File: config.mk
export PLATFORM = ihp-sg13g2
export DESIGN_NAME = program_loader
export DESIGN_NICKNAME = d
export VERILOG_FILES = /design/src/rtl/program_loader.sv
export SDC_FILE = /design/constraint.sdc
export NUM_CORES = 1
export LEC_CHECK = 0
export BUFFER_PORTS_ARGS = -buffer_cell sg13g2_buf_4
export CAP_MARGIN = 10
export CORE_ASPECT_RATIO = 0.8
export CORE_MARGIN = 17
export CORE_UTILIZATION = 52
export CTS_CLUSTER_SIZE = 7
export DETAILED_ROUTE_END_ITERATION = 8
export PLACE_DENSITY = 0.78
export SYNTH_ARGS = -nofsm -noshare
export SYNTH_HDL_FRONTEND = slang
export SYNTH_SLANG_ARGS = --single-unit
File: constraint.sdc
create_clock -name clk -period 1.25 [get_ports clk]
set_clock_uncertainty 0.15 [all_clocks]
set_input_delay 0.0625 -clock clk [delete_from_list [all_inputs] [get_ports clk]]
set_output_delay 0.0625 -clock clk [all_outputs]
set_load 0.01 [all_outputs]
File: src/rtl/program_loader.sv
// Boot loader: parses a sync/count/words/checksum byte frame into instruction memory, holds the CPU in reset until verified.
// One write cycle per word (rx_ready drops for it); rx_ready is the only combinational output.
module program_loader #(
  parameter int ADDR_W = 8,
  parameter int WORD_W = 16
) (
  input  logic              clk,
  input  logic              reset,
  input  logic              rx_valid,
  input  logic [7:0]        rx_data,
  output logic              rx_ready,
  output logic              imem_we,
  output logic [ADDR_W-1:0] imem_addr,
  output logic [WORD_W-1:0] imem_wdata,
  output logic              cpu_reset,
  output logic              done,
  output logic              error
);

  localparam logic [7:0] SYNC = 8'hA5;

  typedef enum logic [2:0] {
    S_IDLE,
    S_LEN,
    S_HI,
    S_LO,
    S_WRITE,
    S_CHK,
    S_DONE,
    S_ERR
  } state_t;

  state_t     state;
  logic [7:0] chk;
  logic [7:0] remaining;
  logic [7:0] hi;
  logic       xfer;

  always_comb begin
    rx_ready = (state != S_WRITE) && (state != S_DONE);
  end

  assign xfer = rx_valid && rx_ready;

  always_ff @(posedge clk or negedge reset) begin
    if (!reset) begin
      state      <= S_IDLE;
      imem_we    <= 1'b0;
      imem_addr  <= '0;
      imem_wdata <= '0;
      cpu_reset  <= 1'b1;
      done       <= 1'b0;
      error      <= 1'b0;
      chk        <= 8'h00;
      remaining  <= 8'h00;
      hi         <= 8'h00;
    end else begin
      imem_we <= 1'b0;
      case (state)
        S_IDLE: begin
          if (xfer && rx_data == SYNC) state <= S_LEN;
        end
        S_LEN: begin
          if (xfer) begin
            if (rx_data == 8'h00) begin
              error <= 1'b1;
              state <= S_ERR;
            end else begin
              remaining <= rx_data;
              chk       <= rx_data;
              imem_addr <= '0;
              state     <= S_HI;
            end
          end
        end
        S_HI: begin
          if (xfer) begin
            hi    <= rx_data;
            chk   <= chk ^ rx_data;
            state <= S_LO;
          end
        end
        S_LO: begin
          // The write is issued straight from the low-byte edge so the word lands one cycle later.
          if (xfer) begin
            imem_wdata <= {hi, rx_data};
            imem_we    <= 1'b1;
            chk        <= chk ^ rx_data;
            state      <= S_WRITE;
          end
        end
        S_WRITE: begin
          remaining <= remaining - 8'd1;
          if (remaining == 8'd1) begin
            state <= S_CHK;
          end else begin
            imem_addr <= imem_addr + ADDR_W'(1);
            state     <= S_HI;
          end
        end
        S_CHK: begin
          if (xfer) begin
            if (rx_data == chk) begin
              done      <= 1'b1;
              cpu_reset <= 1'b0;
              state     <= S_DONE;
            end else begin
              error <= 1'b1;
              state <= S_ERR;
            end
          end
        end
        S_DONE: begin
          state <= S_DONE;
        end
        S_ERR: begin
          // A fresh sync byte restarts a frame; cpu_reset stays asserted throughout.
          if (xfer && rx_data == SYNC) begin
            error <= 1'b0;
            state <= S_LEN;
          end
        end
        default: state <= S_IDLE;
      endcase
    end
  end

endmodule

File: ihp-sg13g2_excerpts/config.mk
# Excerpt of ihp-sg13g2/config.mk
# A value set with ?= is a default, which the design's own settings replace.
export DONT_USE_CELLS += \
sg13g2_lgcp_1 \
sg13g2_sighold \
sg13g2_slgcp_1 \
sg13g2_dfrbp_2
export CORE_MARGIN ?= 17.5
export PLACE_DENSITY ?= 0.65
export MIN_ROUTING_LAYER    ?= Metal2
export MAX_ROUTING_LAYER    ?= Metal5
File: ihp-sg13g2_excerpts/tech.lef
# Excerpt of ihp-sg13g2/lef/sg13g2_tech.lef
LAYER Metal1
  TYPE ROUTING ;
  DIRECTION HORIZONTAL ;
  PITCH 0.42 ;
  WIDTH 0.16 ;
END Metal1
LAYER Metal2
  TYPE ROUTING ;
  DIRECTION VERTICAL ;
  PITCH 0.48 ;
  WIDTH 0.20 ;
END Metal2
LAYER Metal3
  TYPE ROUTING ;
  DIRECTION HORIZONTAL ;
  PITCH 0.42 ;
  WIDTH 0.20 ;
END Metal3
LAYER Metal4
  TYPE ROUTING ;
  DIRECTION VERTICAL ;
  PITCH 0.48 ;
  WIDTH 0.20 ;
END Metal4
LAYER Metal5
  TYPE ROUTING ;
  DIRECTION HORIZONTAL ;
  PITCH 0.42 ;
  WIDTH 0.20 ;
END Metal5
# Excerpt of ihp-sg13g2/lef/sg13g2_stdcell.lef
SITE CoreSite
  CLASS CORE ;
  SIZE 0.48 BY 3.78 ;
END CoreSite
File: ihp-sg13g2_excerpts/setRC.tcl
# Excerpt of ihp-sg13g2/setRC.tcl
# Resistance in kohm and capacitance in pF, per um of wire. Final timing uses extracted values instead.
set_layer_rc -layer Metal2 -resistance 2.53519E-03 -capacitance 1.69121E-04
set_layer_rc -layer Metal3 -resistance 1.54329E-03 -capacitance 1.82832E-04
set_layer_rc -layer Metal4 -resistance 6.31424E-04 -capacitance 1.66454E-04
set_layer_rc -layer Metal5 -resistance 6.84051E-04 -capacitance 8.57431E-05
set_wire_rc -signal -resistance 2.07259E-03 -capacitance 1.73072E-04
set_wire_rc -clock -resistance 2.48603E-03 -capacitance 1.44812E-04
File: ihp-sg13g2_excerpts/cells.lib
/* Excerpt of the cell library that the flow read, with its values unchanged. Cells: for some kinds
   of gate, the type with the most total area after synthesis of the first run. Some cells of the
   worst setup path after synthesis of the first run are included. Delay tables are given for some
   arcs of that path, cut to the rows and columns near its slews and loads. Where several tables fit
   an arc's edges, the slowest sets its delay; tables that set no delay on this path are left out.
   Everything else is left out. */
/* ihp-sg13g2/lib/sg13g2_stdcell_typ_1p20V_25C.lib */
library (sg13g2_stdcell_typ_1p20V_25C) {
  delay_model : table_lookup;
  capacitive_load_unit (1,pf);
  leakage_power_unit : "1pW";
  time_unit : "1ns";
  voltage_unit : "1V";
  input_threshold_pct_fall : 50;
  input_threshold_pct_rise : 50;
  nom_temperature : 25;
  nom_voltage : 1.2;
  output_threshold_pct_fall : 50;
  output_threshold_pct_rise : 50;
  slew_lower_threshold_pct_fall : 20;
  slew_lower_threshold_pct_rise : 20;
  slew_upper_threshold_pct_fall : 80;
  slew_upper_threshold_pct_rise : 80;
  operating_conditions (sg13g2_stdcell_typ_1p20V_25C) {
    process : 1;
    temperature : 25;
    voltage : 1.2;
  }
  lu_table_template (TIMING_DELAY_7x7ds1) {
    variable_1 : input_net_transition;
    variable_2 : total_output_net_capacitance;
  }
  cell (sg13g2_dfrbpq_1) {
    area : 48.9888;
    cell_leakage_power : 510.516;
    pin (Q) {
      direction : "output";
      function : "IQ";
      max_capacitance : 0.3;
      timing () {
        related_pin : "CLK";
        timing_sense : non_unate;
        timing_type : rising_edge;
        cell_fall (TIMING_DELAY_7x7ds1) {
          index_1 ("0.0186, 0.0966");
          index_2 ("0.001, 0.0234");
          values ( \
            "0.154285, 0.209118", \
            "0.191894, 0.246853" \
          );
        }
      }
    }
    pin (CLK) {
      direction : "input";
      capacitance : 0.00276968;
    }
    pin (D) {
      direction : "input";
      capacitance : 0.00141962;
    }
    pin (RESET_B) {
      direction : "input";
      capacitance : 0.00508666;
    }
    ff (IQ,IQN) {
      clear : "RESET_B'";
      clocked_on : "CLK";
      next_state : "D";
    }
  }
  cell (sg13g2_mux2_1) {
    area : 18.144;
    cell_leakage_power : 246.339;
    pin (X) {
      direction : "output";
      function : "(!S*A0)+(S*A1)";
      max_capacitance : 0.3;
      timing () {
        related_pin : "S";
        timing_sense : negative_unate;
        timing_type : combinational;
        when : "(A0 * !A1)";
        cell_fall (TIMING_DELAY_7x7ds1) {
          index_1 ("0.0186, 0.0966");
          index_2 ("0.001, 0.0234, 0.039");
          values ( \
            "0.138607, 0.204684, 0.240811", \
            "0.171992, 0.237997, 0.274246" \
          );
        }
      }
    }
    pin (A0) {
      direction : "input";
      capacitance : 0.00278055;
    }
    pin (A1) {
      direction : "input";
      capacitance : 0.00288461;
    }
    pin (S) {
      direction : "input";
      capacitance : 0.00505031;
    }
  }
  cell (sg13g2_nand2_2) {
    area : 10.8864;
    pin (Y) {
      direction : "output";
      function : "!(A*B)";
      max_capacitance : 0.6;
      timing () {
        related_pin : "B";
        timing_sense : negative_unate;
        timing_type : combinational;
        cell_fall (TIMING_DELAY_7x7ds1) {
          index_1 ("0.0186, 0.0966, 0.174");
          index_2 ("0.001, 0.0468");
          values ( \
            "0.0335398, 0.133185", \
            "0.0573555, 0.170153", \
            "0.0707263, 0.201703" \
          );
        }
      }
    }
    pin (A) {
      direction : "input";
      capacitance : 0.00559162;
    }
    pin (B) {
      direction : "input";
      capacitance : 0.00571313;
    }
  }
  cell (sg13g2_nor2b_2) {
    area : 12.7008;
    pin (Y) {
      direction : "output";
      function : "!(A+!B_N)";
      max_capacitance : 0.6;
      timing () {
        related_pin : "A";
        timing_sense : negative_unate;
        timing_type : combinational;
        cell_rise (TIMING_DELAY_7x7ds1) {
          index_1 ("0.0186, 0.0966");
          index_2 ("0.001, 0.0468, 0.078");
          values ( \
            "0.0307219, 0.166918, 0.257092", \
            "0.0513053, 0.202243, 0.292557" \
          );
        }
      }
    }
    pin (A) {
      direction : "input";
      capacitance : 0.00567165;
    }
    pin (B_N) {
      direction : "input";
      capacitance : 0.00268047;
    }
  }
  cell (sg13g2_o21ai_1) {
    area : 9.072;
    cell_leakage_power : 126.64;
    pin (Y) {
      direction : "output";
      function : "!((A1+A2)*B1)";
      max_capacitance : 0.3;
    }
    pin (A1) {
      direction : "input";
      capacitance : 0.00337155;
    }
    pin (A2) {
      direction : "input";
      capacitance : 0.0033406;
    }
    pin (B1) {
      direction : "input";
      capacitance : 0.00320963;
    }
  }
}
### The excerpt's cells in the synthesized netlist of the first run

Cells by type:

| cell type | count | total area (um^2) |
|---|---|---|
| dfrbpq_1 | 55 | 2694.4 |
| mux2_1 | 24 | 435.5 |
| o21ai_1 | 24 | 217.7 |
| nand2_2 | 6 | 65.3 |
| nor2b_2 | 1 | 12.7 |
| other types (29) | 151 | 1596.3 |
| total | 261 | 5021.8 |

### Slew, load and delay along the worst setup path after synthesis of the first run

Ideal clock, no wire load.

| launch | value |
|---|---|
| path type | register -> register |
| launch clock arrival | 0.0000 ns |

Arc by arc:

| cell type | timing arc | edges | input slew (ns) | load capacitance (pF) | arc delay (ns) |
|---|---|---|---|---|---|
| dfrbpq_1 | CLK -> Q | rise -> fall | 0.0000 | 0.0084 | 0.1635 |
| buf_8 | A -> X | fall -> fall | 0.0358 | 0.0346 | 0.0831 |
| nor2b_2 | A -> Y | fall -> rise | 0.0290 | 0.0091 | 0.0578 |
| nand2_2 | B -> Y | rise -> fall | 0.0567 | 0.0349 | 0.1238 |
| nor2_2 | B -> Y | fall -> rise | 0.1156 | 0.0444 | 0.2037 |
| buf_8 | A -> X | rise -> rise | 0.2035 | 0.0473 | 0.1441 |
| mux2_1 | S -> X | rise -> fall | 0.0444 | 0.0014 | 0.1509 |

| end of the path | value |
|---|---|
| arrival time | 0.9269 ns |
| required time | 0.9782 ns |
| slack | 0.0513 ns |

==> run_results.csv, run 1 <==
group,metric,value,unit
power,p_leak,228,nW
synthesis,ys_ff_latch,55,
finish,fin_nets,379,
sta,fmax,0.822,GHz
global_routing,grt_pass1_vias,2323,
flow_run,cap_viol_max_count,0,
floorplan,fp.dieArea,17500,µm²
detailed_routing,postRouteAntennaNets,0,
synthesis,yosys.area.top_type,"dfrbpq_1",
cts,clkSinkCount,55,
place,place_area,5760,µm²
detailed_routing,drt_first_iter_violations,156,
global_routing,grt_overflow,0,
critical_path,endpoint_kind,"flip-flop",
synthesis,yosysTopAreaCellShare,0.537,
cts,cts_tree,"done",
sta,setup_viol,0,
detailed_routing,first_pass_iters,4,
critical_path,rrSetupSlack,0.03,ns
floorplan,nWellTaps,0,
sta,worst_pin_slew,0.242,ns
critical_path,cp_max_fo,7,
cts,cts-buffers-inserted,9,
synthesis,yosysSeqAreaShare,0.537,
synthesis,syn-mean-instance-area,19.2,µm²
global_routing,antenna_found_initial,0,
floorplan,rows,22,
synthesis,syn-num-nets,272,
sta,slew_headroom,0.904,
critical_path,cp-start-kind,"flip-flop",
finish,areaGrowthSynthToFinish,23.7,%
power,powerDensity,856,nW/µm²
synthesis,synth_cells,261,
sta,fin_setup_tns,0,ns
synthesis,ys.flop_type,"dfrbpq_1",
sta,finalCritPeriodShare,0.973,
detailed_routing,drt-total-wl,9190,µm
floorplan,die_w,144,µm
sta,fin_ws,0.0339,ns
cts,h-tree-depth,3,
run_status,status,"finished clean",
critical_path,worstPathArrival,1.18,ns
sta,hold-worst-slack,0.0288,ns
sta,grt_setup_unrepaired,"yes",
floorplan,coreArea,9100,µm²
synthesis,syn_area,5020,µm²
place,io_buffers,39,
floorplan,io-pin-count,40,
detailed_routing,drc,0,
detailed_routing,wl_metal2,4540,µm
synthesis,yosys-top-cells-area,"dfrbpq_1, mux2_1, o21ai_1",
critical_path,worstPathRequired,1.21,ns
place,dpl.hpwl,6700,µm
detailed_routing,wl_metal4,302,µm
synthesis,ys_warn_count,1,
synthesis,synth_cell_type_count,34,
finish,fin_area,6210,µm²
synthesis,yosysMostFrequentCell,"dfrbpq_1",
finish,seqCellArea,2710,µm²
critical_path,crit_type,"flip-flop to flip-flop",
detailed_routing,wl_per_cell,25.0,µm
cts,root_buffer,"buf_4",
detailed_routing,wl_metal3,4340,µm
global_routing,grt_max_degree,9,
floorplan,fp.dieH,122,µm
sta,hold_viol,0,
sta,finalCriticalPeriod,1.22,ns
min_path,hold_class,"input pin to flip-flop",
finish,drive_gt1_frac,0.262,
detailed_routing,drt-vias-per-instance,6.15,
finish,multi_input_area,2040,µm²
finish,n_fill_cell,416,
finish,antenna_cells,0,
global_routing,grt.total_usage,0.0738,
floorplan,start_util,0.552,
synthesis,yosys-top-cells-count,"dfrbpq_1, mux2_1, o21ai_1, inv_1",
power,vdd.ir_drop.worst,10.3,mV
place,gp_congestion,0.465,
global_routing,grt_first_pass_wirelength,14600,µm
cts,clk_pin_slew,0.05,ns
place,pre_cts_ws,-0.0345,ns
sta,final-max-slew-violation-count,0,
cts,cts_buffer_depth,2,
sta,drv_fanout,0,
cts,clock_latency,0.23,ns
detailed_routing,dr_total_vias,2257,
[stage by stage]
stage / power, mW / cells / utilization
floorplan: 4.01 / 261 / -
global placement: 4.64 / 333 / 0.633
detailed placement: 4.67 / 333 / 0.633
CTS: 5.31 / 352 / 0.666
global route: 5.58 / 367 / 0.683
finish: 5.32 / 367 / 0.683
[state kept, by name (all words and copies together) (netlist names), 3 cells and up]
register,cells
state,3
hi,8
chk,8
remaining,8
imem_addr,8
imem_wdata,16
[logic make-up (layout without fill, tap and decap cells)]
logic type / count (synthesis) / count (layout) / share of synthesized area
AND/OR/NAND/NOR: 85 / 85 / 0.165
AO/OA/AOI/OAI: 56 / 56 / 0.111
flip-flops: 55 / 55 / 0.537
buffers and inverters: 28 / 134 / 0.0625
multiplexers: 24 / 24 / 0.0867
XOR/XNOR: 13 / 13 / 0.0376
[routing by layer]
metal | vias to the layer above | global-route usage | part of all wire
Metal1 | 1186 | - | -
Metal5 | - | 0 | 0
Metal3 | 53 | 0.124 | 0.47
Metal4 | 0 | 0.00216 | 0.033
Metal2 | 1018 | 0.175 | 0.49
[cells in the final DEF (no fill, tap or decap), types with 2 or more instances in the layout]
cell type,n
nor2_2,3
nor4_1,3
mux2_1,24
nand3b_1,2
nand3_1,8
nor3_2,2
xor2_1,10
xnor2_1,3
buf_8,2
nand2_2,7
buf_2,12
inv_1,17
nand2b_1,8
buf_4,52
buf_1,40
a22oi_1,11
nor2_1,10
a221oi_1,5
nand2_1,14
nand4_1,8
nor3_1,3
dfrbpq_1,46
o21ai_1,24
a21oi_1,15
nor4_2,5
dlygate4sd3_1,9
and2_1,7
dfrbpq_2,9
[area by class of cell]
class,count,share of cell area
Clock buffer,9,0.0210
Clock inverter,1,0.000876
Inverter,18,0.0169
Multi-Input combinational cell,178,0.329
Sequential cell,55,0.436
Timing Repair Buffer,106,0.196
[where the power goes]
group / switching, mW / internal, mW / total [mW]
Sequential: 0.297 / 3.23 / 3.53
Combinational: 0.449 / 0.714 / 1.16
Clock: 0.358 / 0.268 / 0.627
Total: 1.10 / 4.21 / 5.32
[critical path: stages (launching register included)]
cell,delay [ns]
dfrbpq_2,0.23
or2_1,0.15
nor2_2,0.15
buf_1,0.11
nand4_1,0.12
xor2_1,0.12
nor2_1,0.07
[final timing paths]
check | from | endpoint | cells past startpoint
max | state[1] | imem_addr[3] | 6
min reg2reg | done | done | 2
min | rx_data[1] | hi[1] | 3
max in group asynchronous | reset | state[0] | 4
min in group asynchronous | reset | imem_wdata[4] | 2
max reg2reg | state[1] | imem_addr[3] | 6
[what timing repair did]
| item | in CTS | in global routing |
|---|---|---|
| gates resized for setup | 2 | 17 |
| pin swaps | 0 | 17 |
| setup buffers | 0 | 15 |
| hold buffers | 9 | 0 |
| cloned | 0 | 0 |
| endpoints found under the hold margin | 28 | 0 |
| setup endpoints to repair | 4 | 27 |
(Power assumes the default switching activity.)
==> run 2, diff against run 1 <==
- CORE_MARGIN: 17 -> 20
- RECOVER_POWER: unset -> 100
==> run 2 against run 1 <==
First-iteration DRC count is 3.2% lower. Clock power decreased by 1%. Critical path depth is 1 higher. Routed wire length is 4.2% higher. Largest power group unchanged. Highest routed layer unchanged.
==> run_results.csv, run 2 (synthesized netlist as in run 1, its figures left out) <==
group,metric,value,unit
run_status,status,"finished clean",
flow_run,cap_viol_max_count,0,
cts,clk_pin_slew,0.05,ns
finish,final_common_cell,"buf_1",
sta,slew_headroom,0.903,
floorplan,io-pin-count,40,
sta,grt_setup_unrepaired,"yes",
finish,multi_input_area,2020,µm²
detailed_routing,dr_total_vias,2310,
global_routing,antenna_found_initial,0,
detailed_routing,first_pass_iters,4,
sta,finalCritPeriodShare,0.984,
sta,setup_viol,0,
critical_path,crit_type,"flip-flop to flip-flop",
place,gp_congestion,0.483,
floorplan,fp.dieH,128,µm
place,dpl.hpwl,7210,µm
finish,seqCellArea,2700,µm²
detailed_routing,wl_metal2,5020,µm
detailed_routing,postRouteAntennaNets,0,
place,pre_cts_ws,-0.0581,ns
finish,n_fill_cell,434,
sta,final-max-slew-violation-count,0,
critical_path,cp_max_fo,6,
detailed_routing,wl_per_cell,25.4,µm
sta,hold_viol,0,
floorplan,die_w,150,µm
power,vdd.ir_drop.worst,9.94,mV
cts,clock_latency,0.23,ns
critical_path,worstPathArrival,1.18,ns
detailed_routing,drc,0,
sta,fmax,0.813,GHz
critical_path,cp-start-kind,"flip-flop",
detailed_routing,drt-vias-per-instance,6.13,
detailed_routing,drt-total-wl,9570,µm
sta,worst_pin_slew,0.243,ns
floorplan,fp.dieArea,19200,µm²
place,io_buffers,39,
critical_path,path_cells,"buf_1 > nor2b_1 > buf_1 > nand4_1 > a22oi_1 > nor2_1 > nor2_1",
global_routing,grt_overflow,0,
sta,fin_ws,0.0202,ns
power,powerDensity,837,nW/µm²
finish,drive_gt1_frac,0.146,
global_routing,grt_max_degree,9,
cts,root_buffer,"buf_4",
finish,areaGrowthSynthToFinish,22.5,%
floorplan,coreArea,9100,µm²
detailed_routing,wl_metal3,4240,µm
floorplan,start_util,0.552,
min_path,hold_class,"input pin to flip-flop",
floorplan,nWellTaps,0,
sta,drv_fanout,0,
global_routing,grt.total_usage,0.0700,
detailed_routing,drt_first_iter_violations,151,
cts,cts_tree,"done",
cts,cts_buffer_depth,2,
critical_path,max_stage_delay,0.22,ns
critical_path,reg2regPathDepth,7,
cts,clkSinkCount,55,
critical_path,worstPathRequired,1.20,ns
finish,regMostFlops,"imem_wdata",
global_routing,grt_first_pass_wirelength,15300,µm
detailed_routing,wl_metal4,305,µm
finish,final_cell_mix,"buf_1, dfrbpq_1, o21ai_1, mux2_1, buf_4",
critical_path,cp_slowest_cell,"dfrbpq_2",
cts,h-tree-depth,3,
finish,fin_util,0.676,
cts,cts-buffers-inserted,9,
global_routing,grt_pass1_vias,2471,
finish,fin_nets,389,
finish,antenna_cells,0,
sta,finalCriticalPeriod,1.23,ns
floorplan,rows,22,
power,p_leak,222,nW
critical_path,endpoint_kind,"flip-flop",
critical_path,rrSetupSlack,0.02,ns
finish,largest_reg_flops,16,
min_path,holdPathStages,4,
[run 2: cell count changes in the layout (fill, tap and decap cells not counted), moves of 4 or more]
cell | before | now
buf_4 | 52 | 23
buf_1 | 40 | 69
dlygate4sd2_1 | 0 | 17
dfrbpq_1 | 46 | 50
buf_2 | 12 | 6
dfrbpq_2 | 9 | 5
[run 2: stage by stage]
| stage | setup TNS, ns | instance area [µm²] | power [mW] | hold WS [ns] | cells |
|---|---|---|---|---|---|
| floorplan | 0 | 5020 | 4.01 | 0.00951 | 261 |
| CTS | 0 | 6150 | 5.34 | 0.00147 | 367 |
| detailed placement | -0.122 | 5830 | 4.71 | 0.118 | 343 |
| finish | 0 | 6150 | 5.15 | 0.0176 | 377 |
| global placement | -0.0990 | 5830 | 4.65 | 0.119 | 343 |
| global route | -0.212 | 6150 | 5.40 | 0.0179 | 377 |
[run 2: cell type report]
| class | count | share of cell area |
|---|---|---|
| clock buffer | 9 | 0.0212 |
| multi-input combinational | 178 | 0.329 |
| sequential | 55 | 0.439 |
| timing repair buffer | 116 | 0.192 |
| inverter | 18 | 0.0171 |
| clock inverter | 1 | 0.000885 |
[run 2: path summary, 6_finish.rpt]
| check | start | to |
|---|---|---|
| worst min register to register | cpu_reset | cpu_reset |
| min in group asynchronous | reset | hi[4] |
| max in group asynchronous | reset | imem_addr[5] |
| worst max-delay path | state[1] | state[2] |
| worst min-delay path | rx_valid | state[1] |
| worst max register to register | state[1] | state[2] |
[run 2: worst max-delay path, delay by kind of cell, from the launching register on]
kind	cells	cell delay, ns
buf+inv	2	0.19
compound gates	1	0.14
simple gates	4	0.41
flops	1	0.22
[run 2: repair_timing]
item / 4_1_cts / 5_1_grt
setup endpoints to repair: 4 / 28
cloned: 0 / 0
pin swaps: 2 / 8
setup buffers: 6 / 11
hold buffers: 8 / 0
resized for setup: 0 / 9
hold endpoints to repair: 25 / 0
[run 2: report_power, final]
part           switching [mW]  internal, mW  total, mW
logic                   0.455         0.590       1.04
registers               0.260          3.22       3.48
clock network           0.353         0.268      0.621
[run 2: per-layer routing]
metal	up-vias	GRT usage	part of all wire
Metal1	1197	-	-
Metal2	1066	0.174	0.52
Metal3	47	0.113	0.44
Metal4	0	0.000736	0.032
Metal5	-	0	0
==> run 3, diff against run 2 <==
- MAX_ROUTING_LAYER: unset -> Metal4
==> run 3 against run 2 <==
Clock power rose by 0.6%. Largest cell class unchanged. Largest power group unchanged. Combinational power barely moved. Highest routed layer unchanged. Routed wire length rose by 0.19%. Die area did not move. Cell area did not move.
==> run_results.csv, run 3 (synthesized netlist as in run 1, its figures left out) <==
group,metric,value,unit
run_status,status,"finished clean",
global_routing,grt_pass1_vias,2491,
floorplan,start_util,0.552,
cts,cts_tree,"done",
min_path,hold_class,"input pin to flip-flop",
sta,setup_viol,0,
place,place_area,5830,µm²
finish,instances_no_fill,377,
place,gp_congestion,0.593,
floorplan,coreArea,9100,µm²
power,vdd.ir_drop.worst,9.94,mV
power,power,5.15,mW
place,place_inst,343,
sta,hold_viol,0,
floorplan,nWellTaps,0,
power,p_leak,222,nW
critical_path,crit_type,"flip-flop to flip-flop",
finish,areaGrowthSynthToFinish,22.5,%
finish,drive_gt1_frac,0.146,
sta,fmax,0.815,GHz
cts,clk_pin_slew,0.05,ns
critical_path,path_cells,"buf_1 > nor2b_1 > buf_1 > nand4_1 > a22oi_1 > nor2_1 > nor2_1",
detailed_routing,drt-total-wl,9590,µm
place,pre_cts_ws,-0.0581,ns
place,io_buffers,39,
cts,root_buffer,"buf_4",
finish,n_fill_cell,434,
cts,cts_buffer_depth,2,
sta,fin_setup_tns,0,ns
critical_path,cp_slowest_cell,"dfrbpq_2",
critical_path,cp-start-kind,"flip-flop",
cts,clkSinkCount,55,
floorplan,rows,22,
finish,fin_nets,389,
cts,cts-buffers-inserted,9,
place,dpl.hpwl,7210,µm
detailed_routing,dr_total_vias,2335,
power,powerDensity,838,nW/µm²
detailed_routing,first_pass_iters,4,
finish,largest_reg_flops,16,
global_routing,grt.total_usage,0.0974,
flow_run,cap_viol_max_count,0,
cts,h-tree-depth,3,
critical_path,worstPathArrival,1.19,ns
finish,multi_input_area,2020,µm²
critical_path,worstPathRequired,1.21,ns
detailed_routing,wl_metal2,5100,µm
floorplan,fp.dieArea,19200,µm²
sta,slew_headroom,0.903,
floorplan,die_w,150,µm
critical_path,worstReg2RegEnd,"state[2]",
critical_path,r2r_start,"state[1]",
detailed_routing,drt_first_iter_violations,125,
detailed_routing,wl_metal4,259,µm
global_routing,grt_max_degree,9,
min_path,hold_start,"rx_valid",
finish,regMostFlops,"imem_wdata",
sta,final-max-slew-violation-count,0,
finish,antenna_cells,0,
sta,finalCritPeriodShare,0.981,
sta,finalCriticalPeriod,1.23,ns
sta,drv_fanout,0,
sta,hold-worst-slack,0.0202,ns
critical_path,rrSetupSlack,0.02,ns
finish,seqCellArea,2700,µm²
global_routing,grt_overflow,0,
sta,worst_pin_slew,0.243,ns
critical_path,endpoint_kind,"flip-flop",
detailed_routing,wl_metal3,4230,µm
finish,final_common_cell,"buf_1",
min_path,holdPathStages,4,
min_path,whs_endpoint,"state[1]",
floorplan,fp.dieH,128,µm
sta,grt_setup_unrepaired,"yes",
critical_path,max_stage_delay,0.22,ns
finish,fin_util,0.676,
detailed_routing,wl_per_cell,25.4,µm
cts,clock_latency,0.23,ns
finish,final_cell_mix,"buf_1, dfrbpq_1, o21ai_1, mux2_1, buf_4",
critical_path,cp_max_fo,6,
detailed_routing,postRouteAntennaNets,0,
global_routing,antenna_found_initial,0,
finish,fin_area,6150,µm²
detailed_routing,drc,0,
critical_path,reg2regPathDepth,7,
floorplan,io-pin-count,40,
sta,fin_ws,0.0231,ns
global_routing,grt_first_pass_wirelength,15300,µm
detailed_routing,drt-vias-per-instance,6.19,
run 3: routing by layer:
layer	track usage	share of wire	up-vias
Metal5	-	0	-
Metal4	0.000736	0.027	0
Metal3	0.112	0.44	55
Metal2	0.175	0.53	1082
Metal1	-	-	1198
run 3: cell type report:
type,instances,share of cell area
Timing Repair Buffer,116,0.192
Clock buffer,9,0.0212
Multi-Input combinational cell,178,0.329
Sequential cell,55,0.439
Clock inverter,1,0.000885
Inverter,18,0.0171
run 3: where the power goes:
group          switching (mW)  internal (mW)
sequential              0.263           3.22
combinational           0.455          0.590
clock                   0.357          0.268
total                    1.07           4.08
run 3: worst max-delay path by stage:
| stage | from | to |
|---|---|---|
| after detailed placement | state[1] | remaining[5] |
| after floorplan | state[2] | imem_wdata[10] |
| after global routing | remaining[4] | imem_addr[7] |
| final | state[1] | state[2] |
| after global placement | state[1] | remaining[5] |
| after CTS | chk[4] | done |
run 3: worst max-delay path: cells and delay by family, from the launching register on:
kind / cells / cell delay, ns
AO/OA/AOI/OAI: 1 / 0.14
buffers and inverters: 2 / 0.19
flip-flops: 1 / 0.22
AND/OR/NAND/NOR: 4 / 0.41
run 3: timing repair:
action	4_1_cts	5_1_grt
pin swaps	2	8
setup buffers	6	11
endpoints found under the hold margin	25	0
gates resized for setup	0	9
setup endpoints to repair	4	28
gates cloned	0	0
hold buffers	8	0
